<file path="config.mk">
export PLATFORM = ihp-sg13g2
export DESIGN_NAME = axi4_lite_master_fsm
export DESIGN_NICKNAME = d
export VERILOG_FILES = /design/src/rtl/axi4_lite_pkg.sv /design/src/rtl/axi4_lite_chan_hold.sv /design/src/rtl/axi4_lite_master_fsm.sv
export SDC_FILE = /design/constraint.sdc
export NUM_CORES = 1
export LEC_CHECK = 0
export BUFFER_PORTS_ARGS = -buffer_cell sg13g2_buf_2
export CORE_MARGIN = 22
export CORE_UTILIZATION = 50
export CTS_CLUSTER_DIAMETER = 120
export DETAILED_ROUTE_END_ITERATION = 10
export PLACE_DENSITY_LB_ADDON = 0.15
export SLEW_MARGIN = 5
export SYNTH_ARGS = -nofsm -noshare
export SYNTH_HDL_FRONTEND = slang
export SYNTH_HIERARCHICAL = 1
export SYNTH_SLANG_ARGS = --single-unit
</file>
<file path="constraint.sdc">
create_clock -name clk -period 2.3 [get_ports clk]
set_input_delay 0.46 -clock clk [delete_from_list [all_inputs] [get_ports clk]]
set_output_delay 0.46 -clock clk [all_outputs]
set_load 0.02 [all_outputs]
</file>
<file path="src/rtl/axi4_lite_pkg.sv">
// Shared AXI4-Lite definitions: master FSM state encoding and response codes.
package axi4_lite_pkg;

  typedef enum logic [2:0] {
    ST_IDLE    = 3'd0,
    ST_WR_REQ  = 3'd1,
    ST_WR_RESP = 3'd2,
    ST_RD_REQ  = 3'd3,
    ST_RD_RESP = 3'd4,
    ST_RSP     = 3'd5
  } state_t;

  localparam logic [1:0] RESP_OKAY   = 2'b00;
  localparam logic [1:0] RESP_EXOKAY = 2'b01;
  localparam logic [1:0] RESP_SLVERR = 2'b10;
  localparam logic [1:0] RESP_DECERR = 2'b11;

endpackage

</file>
<file path="src/rtl/axi4_lite_chan_hold.sv">
// One AXI request channel: VALID plus payload, loaded on command accept and
// held until the slave's READY is sampled high.
module axi4_lite_chan_hold #(
  parameter int DATA_W = 32
) (
  input  logic              clk,
  input  logic              rst,
  input  logic              load,
  input  logic [DATA_W-1:0] load_data,
  input  logic              ready,
  output logic              valid,
  output logic [DATA_W-1:0] data
);

  always_ff @(posedge clk or posedge rst) begin
    if (rst) begin
      valid <= 1'b0;
      data  <= '0;
    end else if (load) begin
      valid <= 1'b1;
      data  <= load_data;
    end else if (valid && ready) begin
      valid <= 1'b0;
    end
  end

endmodule

</file>
<file path="src/rtl/axi4_lite_master_fsm.sv">
// Single-outstanding AXI4-Lite master: turns one command into one AXI
// read or write transaction and returns the slave's response.
module axi4_lite_master_fsm
  import axi4_lite_pkg::*;
#(
  parameter int ADDR_W = 32,
  parameter int DATA_W = 32
) (
  input  logic                clk,
  input  logic                rst,
  input  logic                cmd_valid,
  output logic                cmd_ready,
  input  logic                cmd_write,
  input  logic [ADDR_W-1:0]   cmd_addr,
  input  logic [DATA_W-1:0]   cmd_wdata,
  input  logic [DATA_W/8-1:0] cmd_wstrb,
  output logic                rsp_valid,
  input  logic                rsp_ready,
  output logic [DATA_W-1:0]   rsp_rdata,
  output logic [1:0]          rsp_resp,
  output logic                rsp_write,
  output logic                AWVALID,
  input  logic                AWREADY,
  output logic [ADDR_W-1:0]   AWADDR,
  output logic [2:0]          AWPROT,
  output logic                WVALID,
  input  logic                WREADY,
  output logic [DATA_W-1:0]   WDATA,
  output logic [DATA_W/8-1:0] WSTRB,
  input  logic                BVALID,
  output logic                BREADY,
  input  logic [1:0]          BRESP,
  output logic                ARVALID,
  input  logic                ARREADY,
  output logic [ADDR_W-1:0]   ARADDR,
  output logic [2:0]          ARPROT,
  input  logic                RVALID,
  output logic                RREADY,
  input  logic [DATA_W-1:0]   RDATA,
  input  logic [1:0]          RRESP
);

  localparam int STRB_W = DATA_W / 8;

  state_t state, state_nxt;
  logic   cmd_acc, aw_ok, w_ok;
  logic   cmd_ready_d, bready_d, rready_d, rsp_valid_d;
  logic [STRB_W+DATA_W-1:0] w_hold;

  assign AWPROT  = 3'b000;
  assign ARPROT  = 3'b000;
  assign cmd_acc = cmd_valid && cmd_ready;
  // A write channel counts as done once its VALID has already dropped or is handshaking now.
  assign aw_ok   = !AWVALID || AWREADY;
  assign w_ok    = !WVALID || WREADY;
  assign {WSTRB, WDATA} = w_hold;

  axi4_lite_chan_hold #(.DATA_W(ADDR_W)) u_aw (
    .clk(clk), .rst(rst), .load(cmd_acc && cmd_write), .load_data(cmd_addr),
    .ready(AWREADY), .valid(AWVALID), .data(AWADDR)
  );

  axi4_lite_chan_hold #(.DATA_W(STRB_W + DATA_W)) u_w (
    .clk(clk), .rst(rst), .load(cmd_acc && cmd_write), .load_data({cmd_wstrb, cmd_wdata}),
    .ready(WREADY), .valid(WVALID), .data(w_hold)
  );

  axi4_lite_chan_hold #(.DATA_W(ADDR_W)) u_ar (
    .clk(clk), .rst(rst), .load(cmd_acc && !cmd_write), .load_data(cmd_addr),
    .ready(ARREADY), .valid(ARVALID), .data(ARADDR)
  );

  // State and registered handshake outputs; cmd_ready stays low while rst is held.
  always_ff @(posedge clk or posedge rst) begin
    if (rst) begin
      state     <= ST_IDLE;
      cmd_ready <= 1'b0;
      BREADY    <= 1'b0;
      RREADY    <= 1'b0;
      rsp_valid <= 1'b0;
    end else begin
      state     <= state_nxt;
      cmd_ready <= cmd_ready_d;
      BREADY    <= bready_d;
      RREADY    <= rready_d;
      rsp_valid <= rsp_valid_d;
    end
  end

  always_comb begin
    state_nxt = state;
    unique case (state)
      ST_IDLE:    if (cmd_acc) state_nxt = cmd_write ? ST_WR_REQ : ST_RD_REQ;
      ST_WR_REQ:  if (aw_ok && w_ok) state_nxt = ST_WR_RESP;
      ST_WR_RESP: if (BVALID && BREADY) state_nxt = ST_RSP;
      ST_RD_REQ:  if (ARREADY) state_nxt = ST_RD_RESP;
      ST_RD_RESP: if (RVALID && RREADY) state_nxt = ST_RSP;
      ST_RSP:     if (rsp_ready) state_nxt = ST_IDLE;
      default:    state_nxt = ST_IDLE;
    endcase
  end

  always_comb begin
    cmd_ready_d = (state_nxt == ST_IDLE);
    bready_d    = (state_nxt == ST_WR_RESP);
    rready_d    = (state_nxt == ST_RD_RESP);
    rsp_valid_d = (state_nxt == ST_RSP);
  end

  // Response capture only while the matching READY is being offered.
  always_ff @(posedge clk or posedge rst) begin
    if (rst) begin
      rsp_rdata <= '0;
      rsp_resp  <= RESP_OKAY;
      rsp_write <= 1'b0;
    end else if (state == ST_WR_RESP && BVALID) begin
      rsp_rdata <= '0;
      rsp_resp  <= BRESP;
      rsp_write <= 1'b1;
    end else if (state == ST_RD_RESP && RVALID) begin
      rsp_rdata <= RDATA;
      rsp_resp  <= RRESP;
      rsp_write <= 1'b0;
    end
  end

endmodule

</file>
======== Word level (Yosys, flattened, before mapping) ========
Index checks and enable logic that the tools add are counted.
word-level totals
  word-level logic and storage cells ...... 64
  output and inout port bits .............. 148
  flip-flop bits (word level) ............. 145
cells by class
  equal/unequal tests ..................... 8
  reductions and logical operators ........ 22
  muxes and demuxes ....................... 20
operator list
  operator            number
  $mux 32             2
  $mux 3              6
  $pmux 3 s6          1
  $eq 3x3->1 const B  4
  $logic_and 1x1->1   11
  $eq 3x2->1 const B  3
  $mux 1              8
  $reduce_bool 2->1   4
  $logic_not 3->1     2
  $mux 2              3
  $eq 3x1->1 const B  1
  $logic_not 1->1     3
  $logic_or 1x1->1    2

======== Depth between registers and ports, before layout ========
Gate-level depths: netlist (run 1).
  depth in word-level cells ............... 6
  mapped depth ............................ 6
  gate-level depth less buffers ........... 5

======== Hierarchy ========
The synthesis (run 1) kept the hierarchy.
by module, submodules not included
  module                           cells each  instances  area an instance (um^2)
  axi4_lite_chan_hold at u_ar ...  72          2          2407.7
  axi4_lite_master_fsm             203         1          3510.7
  axi4_lite_chan_hold at u_w       80          1          2683.5

======== Least setup slack after synthesis (run 1) ========
No wires, ideal clock.
  kind .................................... input to register
  from .................................... input cmd_valid
  to ...................................... register u_w.data[0]
  path buffers ............................ 2
  stages .................................. 5
  arrival time ............................ 1.061 ns
  setup slack ............................. 1.117 ns
  path through ............................ and2_1 and2_1 buf_16 buf_16 mux2_1
between the ends
  word-level cells in the longest chain between the ends .. 2
RTL lines
  what                  line                        RTL
  start, declared       axi4_lite_master_fsm.sv:11  input logic cmd_valid,
  $logic_and 1x1->1     axi4_lite_master_fsm.sv:52  assign cmd_acc = cmd_valid && cmd_ready;
  $logic_and 1x1->1     axi4_lite_master_fsm.sv:64  .clk(clk), .rst(rst), .load(cmd_acc && cmd_write), .load_data({cmd_wstrb, cmd_wdata}),
  end signal, assigned  axi4_lite_chan_hold.sv:21   data <= load_data;
  end, declared         axi4_lite_chan_hold.sv:12   output logic [DATA_W-1:0] data
Every way passes these cells.
A chain may end at the register's enable or synchronous reset.

======== Worst setup path in the final report (run 1) ========
  from .................................... register state[0]
  to ...................................... register rsp_rdata[7]
between the ends
  word-level cells in the longest chain between the ends .. 3
  elaborated cells on any way between the ends .. 6
RTL lines
  what                                          line                                                      RTL
  start, declared                               axi4_lite_master_fsm.sv:45                                state_t state, state_nxt;
  start signal, assigned                        axi4_lite_master_fsm.sv:82                                state <= state_nxt;
  $eq 3x2->1 or $eq 3x3->1 (tied branches)      axi4_lite_master_fsm.sv:116, axi4_lite_master_fsm.sv:120
  $logic_and 1x1->1, on equally long branches   axi4_lite_master_fsm.sv:116, axi4_lite_master_fsm.sv:120
  $mux 32 or $reduce_bool 2->1 (tied branches)  -
  end signal, assigned                          axi4_lite_master_fsm.sv:113                               rsp_rdata <= '0;
  end signal, assigned                          axi4_lite_master_fsm.sv:117                               rsp_rdata <= '0;
  end signal, assigned                          axi4_lite_master_fsm.sv:121                               rsp_rdata <= RDATA;
  end, declared                                 axi4_lite_master_fsm.sv:19                                output logic [DATA_W-1:0] rsp_rdata,
Parallel ways exist; a longest one is shown, timed or not.

==> impl_results.md, run 1 <==
* Max Cap Viol at 0
* Commonest non-fill, non-tap cell in the layout: buf_2
* # placed instances at 712
* Detail Placement HPWL at 20.2 mm
* Synth Cell Area at 0.0110 mm2
* # port buffers at 255
* Via/cell ratio at 5.51
* Wire length of the first global-routing pass at 35.6 mm
* WL per Instance at 31.8 um
* Worst hold path class: input port to flop
* CTS root buf: buf_8
* GRT Overall Usage at 8.76%
* Clock Sinks at 145
* Final ANT Viol Nets at 0
* CTS tree: done
* Initial Util at 50.5%
* Initial antenna violation count at 0
* # nets final at 877
* Share of layout cells above drive strength 1 at 43.4%
* Register area share after synthesis at 64.5%
* Largest net degree at the start of global routing at 17
* CP max stage cell: dfrbpq_1
* Mux cell area share after synthesis at 16.7%
* Site row count at 39
* Power per cell area at 760 mW/mm2
* Non-filler cells, final at 776
* Largest family of logic cells by synthesized area: multiplexers
* Element type at the critical path end: flop
* Critical Path Start Type: flop
* RD Place Congestion at 0.597
* Tightest Pin Transition at 349 ps
* RSZ-0062 raised after global routing: no
* Insertion delay to the later sink of the worst-skew pair at 370 ps
* WP data arrival at 1530 ps
* Max-slew violation count at 0
* Simple-Gate Fraction of Synth Area at 7.66%
* Violated checks: fanout limit
* Avg Cell Area, Syn at 25.8 um2
* Setup bufs post-CTS at 0
* Die ar. at 0.0370 mm2
* Clk buf depth at 3
* Max-fanout violation count at 1
* Outcome: finished with violations
* Commonest non-fill, non-tap cells in the layout: 258 x buf_2, 145 x dfrbpq_1, 87 x mux2_1, 58 x nand2_1, 50 x buf_1
* Leakage at 574 nW
* N_taps at 0
* Number of CTS-inserted buffers at 49
* XOR/XNOR share of the synthesized area at 0%
* Number of global-route vias before repair at 4734
* DRT iter0 DRCs at 138
* Remaining routing DRC violations at 0
* Final setup skew at 6.18 ps
* Tcrit/Tclk final at 56.3%
* Die Wd at 192 um
* Minimum clock period at 1290 ps
* Area delta synth->final at 32.5%
* CTS H-tree lvls at 5
* Synth Register Bits at 145
* WP buf/inv at 3
* Unique masters post-synth at 27
* Ports at 262
* Critical path's most frequent cell: buf_1
* Largest stage delay, worst path at 240 ps
* Hold slack at 250 ps
* Cells after synthesis at 427
* WS Path Type: flop to flop
* DRT Pass-1 Iters at 5
* Worst Path Max Fanout at 8
* Setup TNS at 0 ps
* Gr ovfl total at 0
* Via count at 4279
* WL final at 24.7 mm
* Die height at 192 um
* Worst vdd ir at 6.01 mV
* Fmax at 772 MHz
* Core ar. at 0.0218 mm2
* Post-synthesis compound-gate area fraction at 3.72%
* Worst slew margin at 86.1%
* Hold Fails Final Rpt at 0
* PostCTS Resize Cnt at 0
* Ant diodes at 0
* Clock-pin slew on the worst setup and hold paths at 30 ps
* Hold buffers post-CTS at 0
* Sequence of cells on the critical path: nor2_2 -> and3_1 -> buf_1 -> buf_1 -> buf_1 -> nand2_1 -> o21ai_1
* CP delay by family, top: buffers and inverters
* # setup viols final at 0
* Warnings, synthesis at 6
* Required @ worst endpoint at 2530 ps
## power breakdown
| group | internal [mW] | total [mW] | switching [mW] |
|---|---|---|---|
| Clock | 2.08 | 2.95 | 0.870 |
| Sequential | 4.99 | 5.42 | 0.426 |
| Combinational | 1.28 | 2.72 | 1.44 |
| Total | 8.35 | 11.1 | 2.73 |
## state kept, by name (all words and copies together), names as in the netlist
register / flops
u_w/data: 36
rsp_rdata: 32
u_ar/data: 32
u_aw/data: 32
state: 3
rsp_resp: 2
BREADY: 1
RREADY: 1
cmd_ready: 1
rsp_valid: 1
rsp_write: 1
u_ar/valid: 1
u_aw/valid: 1
u_w/valid: 1
## layer usage
| metal | GRT usage, % | vias up | wire (um) |
|---|---|---|---|
| Metal2 | 21.9 | 1984 | 13400 |
| Metal3 | 14.1 | 46 | 11100 |
| Metal1 | - | 2249 | - |
| Metal4 | 0 | 0 | 239 |
| Metal5 | 0 | - | 0 |
## synth_stat cells (all sizes together)
cell type | number | share of area [%]
buf | 29 | 6.9
nor2b | 8 | 0.73
nor2 | 3 | 0.23
nor3 | 2 | 0.16
nand3 | 4 | 0.33
mux2 | 100 | 17
dfrbpq | 145 | 65
a21o | 3 | 0.35
nand3b | 2 | 0.23
inv | 9 | 0.44
and3 | 1 | 0.12
tielo | 1 | 0.066
a21oi | 2 | 0.16
o21ai | 33 | 2.7
or2 | 1 | 0.082
nand2b | 2 | 0.16
a22oi | 5 | 0.49
nand2 | 71 | 5.1
and2 | 5 | 0.41
nor4 | 1 | 0.099
## path summary, 6_finish.rpt
| kind | start | end | slack (ps) | depth (start not counted) |
|---|---|---|---|---|
| setup / recovery | state[0]$_DFF_PP0_ | rsp_rdata[7]$_DFFE_PP0P_ | 1010 | 7 |
| min in group asynchronous | rst | u_aw/data[1]$_DFFE_PP0P_ | 440 | 2 |
| hold / removal | RDATA[12] | rsp_rdata[12]$_DFFE_PP0P_ | 250 | 3 |
| setup reg to reg | state[0]$_DFF_PP0_ | rsp_rdata[7]$_DFFE_PP0P_ | 1010 | 7 |
| hold reg to reg | rsp_rdata[20]$_DFFE_PP0P_ | rsp_rdata[20]$_DFFE_PP0P_ | 290 | 2 |
| max in group asynchronous | rst | u_w/data[34]$_DFFE_PP0P_ | 1310 | 4 |
## worst min-delay path: stages
cell and delay, ps:
buf_2 60, nand2_1 30, o21ai_1 40
## through the flow
| stage | total power [mW] | cell area (um2) | utilization, % | setup WS, ps |
|---|---|---|---|---|
| 3_3_place_gp | 8.15 | 13000 | 59.7 | 736 |
| 2_1_floorplan | 7.06 | 11000 | - | 900 |
| 4_1_cts | 11.2 | 14600 | 66.9 | 983 |
| 3_5_place_dp | 8.20 | 13000 | 59.7 | 692 |
| 5_1_grt | 11.5 | 14600 | 66.9 | 911 |
| 6_report | 11.1 | 14600 | 66.9 | 1010 |
## layout make-up
| class | instances | area [um2] |
|---|---|---|
| Clock inverter | 15 | 81.6 |
| Timing Repair Buffer | 309 | 2720 |
| Inverter | 9 | 49.0 |
| Multi-Input combinational cell | 243 | 3090 |
| Fill cell | 1023 | 7200 |
| Clock buffer | 49 | 1500 |
| Sequential cell | 145 | 7100 |
| Tie cell | 6 | 43.5 |
## kinds of logic after synthesis
logic type,after synthesis
AO/OA/AOI/OAI,43
buffers and inverters,38
flip-flops,145
multiplexers,100
other,1
AND/OR/NAND/NOR,100
Note: power is estimated with default switching activity, not from simulation.
==> run 2, diff against run 1 <==
--- a/config.mk
+++ b/config.mk
@@ -7,7 +7,7 @@
 export LEC_CHECK = 0
 export BUFFER_PORTS_ARGS = -buffer_cell sg13g2_buf_2
 export CORE_MARGIN = 22
-export CORE_UTILIZATION = 50
+export CORE_UTILIZATION = 45
 export CTS_CLUSTER_DIAMETER = 120
 export DETAILED_ROUTE_END_ITERATION = 10
 export PLACE_DENSITY_LB_ADDON = 0.15
==> constraint.sdc (replaced) <==
create_clock -name clk -period 1.17 [get_ports clk]
set_input_delay 0.234 -clock clk [delete_from_list [all_inputs] [get_ports clk]]
set_output_delay 0.234 -clock clk [all_outputs]
set_load 0.02 [all_outputs]
==> run 2 against run 1 <==
Against the previous run:
- the flow still finishes with violations (fanout limit)
- highest routed layer unchanged
- setup slack worse by 920 ps
- sequential share of layout area is 0.72 points lower
- final area is 1.5% higher
- maximum frequency is 19% higher
- total power is 98% higher
- core utilization is 5.7 points lower
- critical endpoint is now rsp_rdata[31]$_DFFE_PP0P_
- register-to-register slack worse by 920 ps
- via count is 0.51% higher
==> impl_results.md, run 2 (same netlist as run 1, synthesis figures left out) <==
* Outcome: finished with violations
* Violated checks: fanout limit
* Largest net degree at the start of global routing at 17
* Die height at 200 um
* N_taps at 0
* Via count at 4301
* Leakage at 715 nW
* Critical path's most frequent cell: nor2b_2
* Clock-pin slew on the worst setup and hold paths at 30 ps
* Worst slew margin at 90.6%
* # nets final at 883
* CTS tree: done
* Switching pwr at 5.43 mW
* Number of CTS-inserted buffers at 49
* Required @ worst endpoint at 1420 ps
* Worst vdd ir at 14.1 mV
* Final ANT Viol Nets at 0
* Commonest non-fill, non-tap cell in the layout: buf_2
* Reg-to-reg setup timing slack at 80 ps
* Cell-internal power at 16.5 mW
* Util after Layout at 61.3%
* Worst setup path startpoint: state[1]$_DFF_PP0_
* Detail Placement HPWL at 20.9 mm
* Area of the multi-input gates at 0.00309 mm2
* Setup TNS at 0 ps
* Worst Reg-to-Reg Cells at 6
* Reg2reg start: state[1]$_DFF_PP0_
* Setup bufs post-CTS at 0
* Largest stage delay, worst path at 250 ps
* Worst Hold Depth at 3
* Switching share of power at 24.7%
* Final setup skew at 3.65 ps
* Hold Path Sink: rsp_rdata[18]$_DFFE_PP0P_
* Fill cell count at 1197
* Max-slew violation count at 0
* Hold_sp: RDATA[18]
* Max-fanout violation count at 1
* Area delta synth->final at 34.5%
* Sequential Power Share at 48.3%
* WL per Instance at 32.6 um
* Site row count at 41
* WL final at 25.5 mm
* GRT Overall Usage at 8.33%
* WP data arrival at 1330 ps
* Tightest Pin Transition at 235 ps
* WP buf/inv at 1
* Critical Path Start Type: flop
* Ant diodes at 0
* # port buffers at 255
* Remaining routing DRC violations at 0
* Clock Sinks at 145
* Minimum clock period at 1090 ps
* # setup viols final at 0
* Tcrit/Tclk final at 93.1%
* Ports at 262
* CTS H-tree lvls at 5
* Hold Fails Final Rpt at 0
* CP delay by family, top: simple AND/OR/NAND/NOR gates
* Clk buf depth at 3
* Max reg flops at 36
* Die ar. at 0.0402 mm2
* Worst hold path class: input port to flop
* Number of global-route vias before repair at 4831
* Sequence of cells on the critical path: nor2b_2 -> nor2b_2 -> nand2_2 -> buf_1 -> nand2_1 -> o21ai_1
* Gr ovfl total at 0
* Via/cell ratio at 5.50
* Commonest non-fill, non-tap cells in the layout: 274 x buf_2, 145 x dfrbpq_1, 87 x mux2_1, 58 x nand2_1, 40 x buf_8
* Insertion delay to the later sink of the worst-skew pair at 370 ps
* Die Wd at 200 um
* Clock power frac at 26.6%
* Logic pwr share at 25.1%
* Largest reg by FF count: u_w/data
* RR Endpoint: rsp_rdata[31]$_DFFE_PP0P_
* Share of layout cells above drive strength 1 at 46.7%
* Initial Util at 45.5%
* DRT Pass-1 Iters at 4
* Initial antenna violation count at 0
* RD Place Congestion at 0.597
* RSZ-0062 raised after global routing: no
* CP max stage cell: dfrbpq_1
* Element type at the critical path end: flop
* Max Cap Viol at 0
* CTS root buf: buf_8
* Worst Path Max Fanout at 8
* Fmax at 918 MHz
* Power per cell area at 1480 mW/mm2
* Sequential cell area at 0.00710 mm2
* Core ar. at 0.0242 mm2
* WS Path Type: flop to flop
* DRT iter0 DRCs at 189
* Wire length of the first global-routing pass at 36.4 mm
[run 2: worst max-delay path by stage]
stage	end	slack, ps	cells past startpoint
floorplan	u_w/data[0]$_DFFE_PP0P_	90	1
global placement	u_ar/data[10]$_DFFE_PP0P_	70	6
detailed placement	u_w/data[7]$_DFFE_PP0P_	60	6
CTS	rsp_rdata[29]$_DFFE_PP0P_	60	6
global route	rsp_resp[1]$_DFFE_PP0P_	8	6
finish	rsp_rdata[31]$_DFFE_PP0P_	80	6
[run 2: layer usage]
layer	up-vias	wire length [um]	track usage [%]
Metal1	2260	-	-
Metal2	2007	13800	20.9
Metal3	34	11500	13.3
Metal4	0	171	0
Metal5	-	0	0
[run 2: power by group through the flow]
stage / combinational, mW / sequential (mW) / clock [mW]
floorplan: 2.13 / 11.7 / 0
global placement: 5.50 / 10.6 / 0
global route: 5.89 / 10.8 / 6.14
finish: 5.50 / 10.6 / 5.84
CTS: 5.58 / 10.6 / 5.90
detailed placement: 5.58 / 10.7 / 0
[run 2: area by class of cell]
| type | count | share of cell area [%] |
|---|---|---|
| Sequential cell | 145 | 48.0 |
| Multi-Input combinational cell | 243 | 20.9 |
| Timing Repair Buffer | 315 | 19.8 |
| Clock buffer | 49 | 10.2 |
| Clock inverter | 15 | 0.551 |
| Inverter | 9 | 0.343 |
| Tie cell | 6 | 0.294 |
[run 2: worst min-delay path, stage by stage]
cell	delay, ps
buf_2	60
nand2_1	30
o21ai_1	40
[run 2: repair_timing]
action                                  in CTS  in global routing
gates resized for setup                      0                  4
endpoints found under the hold margin        0                  0
endpoints found under the setup margin       0                 11
hold buffers                                 0                  0
[run 2: stage by stage]
| step | hold WS, ps | worst slack [ps] | area [um2] | instances | total power, mW |
|---|---|---|---|---|---|
| final | 26.3 | 81.3 | 14800 | 782 | 21.9 |
| after floorplan | 312 | 85.1 | 11000 | 432 | 13.9 |
| after detailed placement | 283 | 57.6 | 13200 | 718 | 16.2 |
| after global routing | 1.47 | 7.93 | 14800 | 782 | 22.8 |
| after global placement | 281 | 72.4 | 13200 | 718 | 16.1 |
| after CTS | 4.93 | 60.1 | 14800 | 782 | 22.1 |
==> run 3, diff against run 2 <==
--- a/config.mk
+++ b/config.mk
@@ -7,7 +7,7 @@
 export LEC_CHECK = 0
 export BUFFER_PORTS_ARGS = -buffer_cell sg13g2_buf_2
 export CORE_MARGIN = 22
-export CORE_UTILIZATION = 45
+export CORE_UTILIZATION = 49
 export CTS_CLUSTER_DIAMETER = 120
 export DETAILED_ROUTE_END_ITERATION = 10
 export PLACE_DENSITY_LB_ADDON = 0.15
==> constraint.sdc (replaced) <==
create_clock -name clk -period 1.25 [get_ports clk]
set_input_delay 0.25 -clock clk [delete_from_list [all_inputs] [get_ports clk]]
set_output_delay 0.25 -clock clk [all_outputs]
set_load 0.02 [all_outputs]
==> run 3 against run 2 <==
Against the previous run:
- the run still ends with fanout limit unresolved
- setup slack improved by 22 ps
- core utilization increased by 5.9 points
- first-iteration DRC count decreased by 7.4%
- global-route usage increased by 0.45 points
- critical endpoint is now rsp_rdata[29]$_DFFE_PP0P_
- largest power group unchanged
- clock-buffer cell count unchanged
- non-clock buffer count decreased by 2
- maximum frequency decreased by 5.1%
- die area decreased by 6.4%
==> impl_results.md, run 3 (same netlist as run 1, synthesis figures left out) <==
* DRT iter0 DRCs at 175
* Wire length of the first global-routing pass at 35.8 mm
* Minimum clock period at 1150 ps
* Max-slew violation count at 0
* Site row count at 39
* Largest net degree at the start of global routing at 17
* Area delta synth->final at 34.7%
* Initial Util at 49.9%
* Worst Path Max Fanout at 8
* Max reg flops at 36
* Hold Fails Final Rpt at 0
* CTS root buf: buf_8
* Total power at 20.5 mW
* # placed instances at 716
* WP data arrival at 1370 ps
* Final setup margin at 103 ps
* Required @ worst endpoint at 1470 ps
* Die ar. at 0.0376 mm2
* Power per cell area at 1380 mW/mm2
* Largest reg by FF count: u_w/data
* Non-filler cells, final at 780
* Leakage at 587 nW
* Outcome: finished with violations
* CTS H-tree lvls at 5
* Via/cell ratio at 5.39
* N_taps at 0
* # port buffers at 255
* CP max stage cell: dfrbpq_1
* Commonest non-fill, non-tap cells in the layout: 273 x buf_2, 145 x dfrbpq_1, 87 x mux2_1, 58 x nand2_1, 44 x buf_8
* WL final at 25.0 mm
* Final ANT Viol Nets at 0
* Via count at 4204
* Clock-pin slew on the worst setup and hold paths at 20 ps
* Insertion delay to the later sink of the worst-skew pair at 360 ps
* Core ar. at 0.0221 mm2
* Worst slew margin at 91.1%
* GRT Overall Usage at 8.78%
* Ports at 262
* Number of CTS-inserted buffers at 49
* Setup bufs post-CTS at 0
* Tightest Pin Transition at 222 ps
* Largest stage delay, worst path at 240 ps
* Initial antenna violation count at 0
* Final setup skew at 3.99 ps
* Worst vdd ir at 21.9 mV
* Element type at the critical path end: flop
* Commonest non-fill, non-tap cell in the layout: buf_2
* Hold buffers post-CTS at 0
* Fmax at 872 MHz
* Worst hold path class: input port to flop
* Tcrit/Tclk final at 91.8%
* Sequence of cells on the critical path: nor2_2 -> and3_1 -> buf_8 -> buf_1 -> nand2_1 -> o21ai_1
* Die Wd at 194 um
* Clock Sinks at 145
* RD Place Congestion at 0.593
* Violated checks: fanout limit
* Critical Path Start Type: flop
* Setup TNS at 0 ps
* Clk buf depth at 3
* DRT Pass-1 Iters at 4
* DP Worst Slack at 72.7 ps
* Share of layout cells above drive strength 1 at 46.5%
* CTS tree: done
* Number of global-route vias before repair at 4699
* Max-fanout violation count at 1
* Ant diodes at 0
* Detail Placement HPWL at 20.2 mm
* # setup viols final at 0
* RSZ-0062 raised after global routing: no
* WL per Instance at 32.1 um
* # nets final at 881
* WS Path Type: flop to flop
* Max Cap Viol at 0
* Die height at 194 um
* Remaining routing DRC violations at 0
* Gr ovfl total at 0
## run 3: cell count changes in the layout (fill, tap and decap cells not counted), sizes merged
cell and change:
buf -2
## run 3: worst paths after layout
| path | startpoint | to | slack [ps] | depth (start not counted) |
|---|---|---|---|---|
| worst max register to register | state[0]$_DFF_PP0_ | rsp_rdata[29]$_DFFE_PP0P_ | 100 | 6 |
| max in group asynchronous | rst | u_ar/data[29]$_DFFE_PP0P_ | 650 | 3 |
| worst max-delay path | state[0]$_DFF_PP0_ | rsp_rdata[29]$_DFFE_PP0P_ | 100 | 6 |
| min in group asynchronous | rst | u_aw/data[13]$_DFFE_PP0P_ | 220 | 2 |
| worst min register to register | rsp_rdata[9]$_DFFE_PP0P_ | rsp_rdata[9]$_DFFE_PP0P_ | 290 | 2 |
| worst min-delay path | RDATA[16] | rsp_rdata[16]$_DFFE_PP0P_ | 40 | 3 |
## run 3: metrics by stage
stage               hold slack (ps)  util, %  instance area [um2]
floorplan                       312        -                11000
global placement                281     60.0                13200
detailed placement              285     60.0                13200
CTS                            21.6     67.1                14800
global route                   16.7     67.2                14800
finish                         42.0     67.2                14800
## run 3: metal layers
metal | global-route usage (%) | wire (um) | vias to the layer above
Metal5 | 0 | 0 | -
Metal4 | 0 | 294 | 0
Metal3 | 14.0 | 11300 | 41
Metal2 | 22.0 | 13500 | 1905
Metal1 | - | - | 2258
## run 3: power by group
group	total, mW	internal [mW]	switching, mW
combinational	5.15	2.44	2.71
clock	5.44	3.82	1.61
sequential	9.94	9.19	0.755
## run 3: layout make-up
type	instances	area [um2]
Fill cell	1020	7250
Sequential cell	145	7100
Multi-Input combinational cell	243	3090
Timing Repair Buffer	313	2950
Clock buffer	49	1500
Clock inverter	15	81.6
Inverter	9	49.0
Tie cell	6	43.5
## run 3: what timing repair did
action,in CTS,in global routing
gates resized for setup,0,2
endpoints found under the hold margin,0,0
setup endpoints to repair,0,2
## run 3: worst max-delay path: cells and delay by family, from the launching register on
| family | cells | cell delay [ps] |
|---|---|---|
| AOI/OAI and AO/OA | 1 | 60 |
| buffers and inverters | 2 | 270 |
| and+or+nand+nor | 3 | 430 |
| DFF | 1 | 240 |
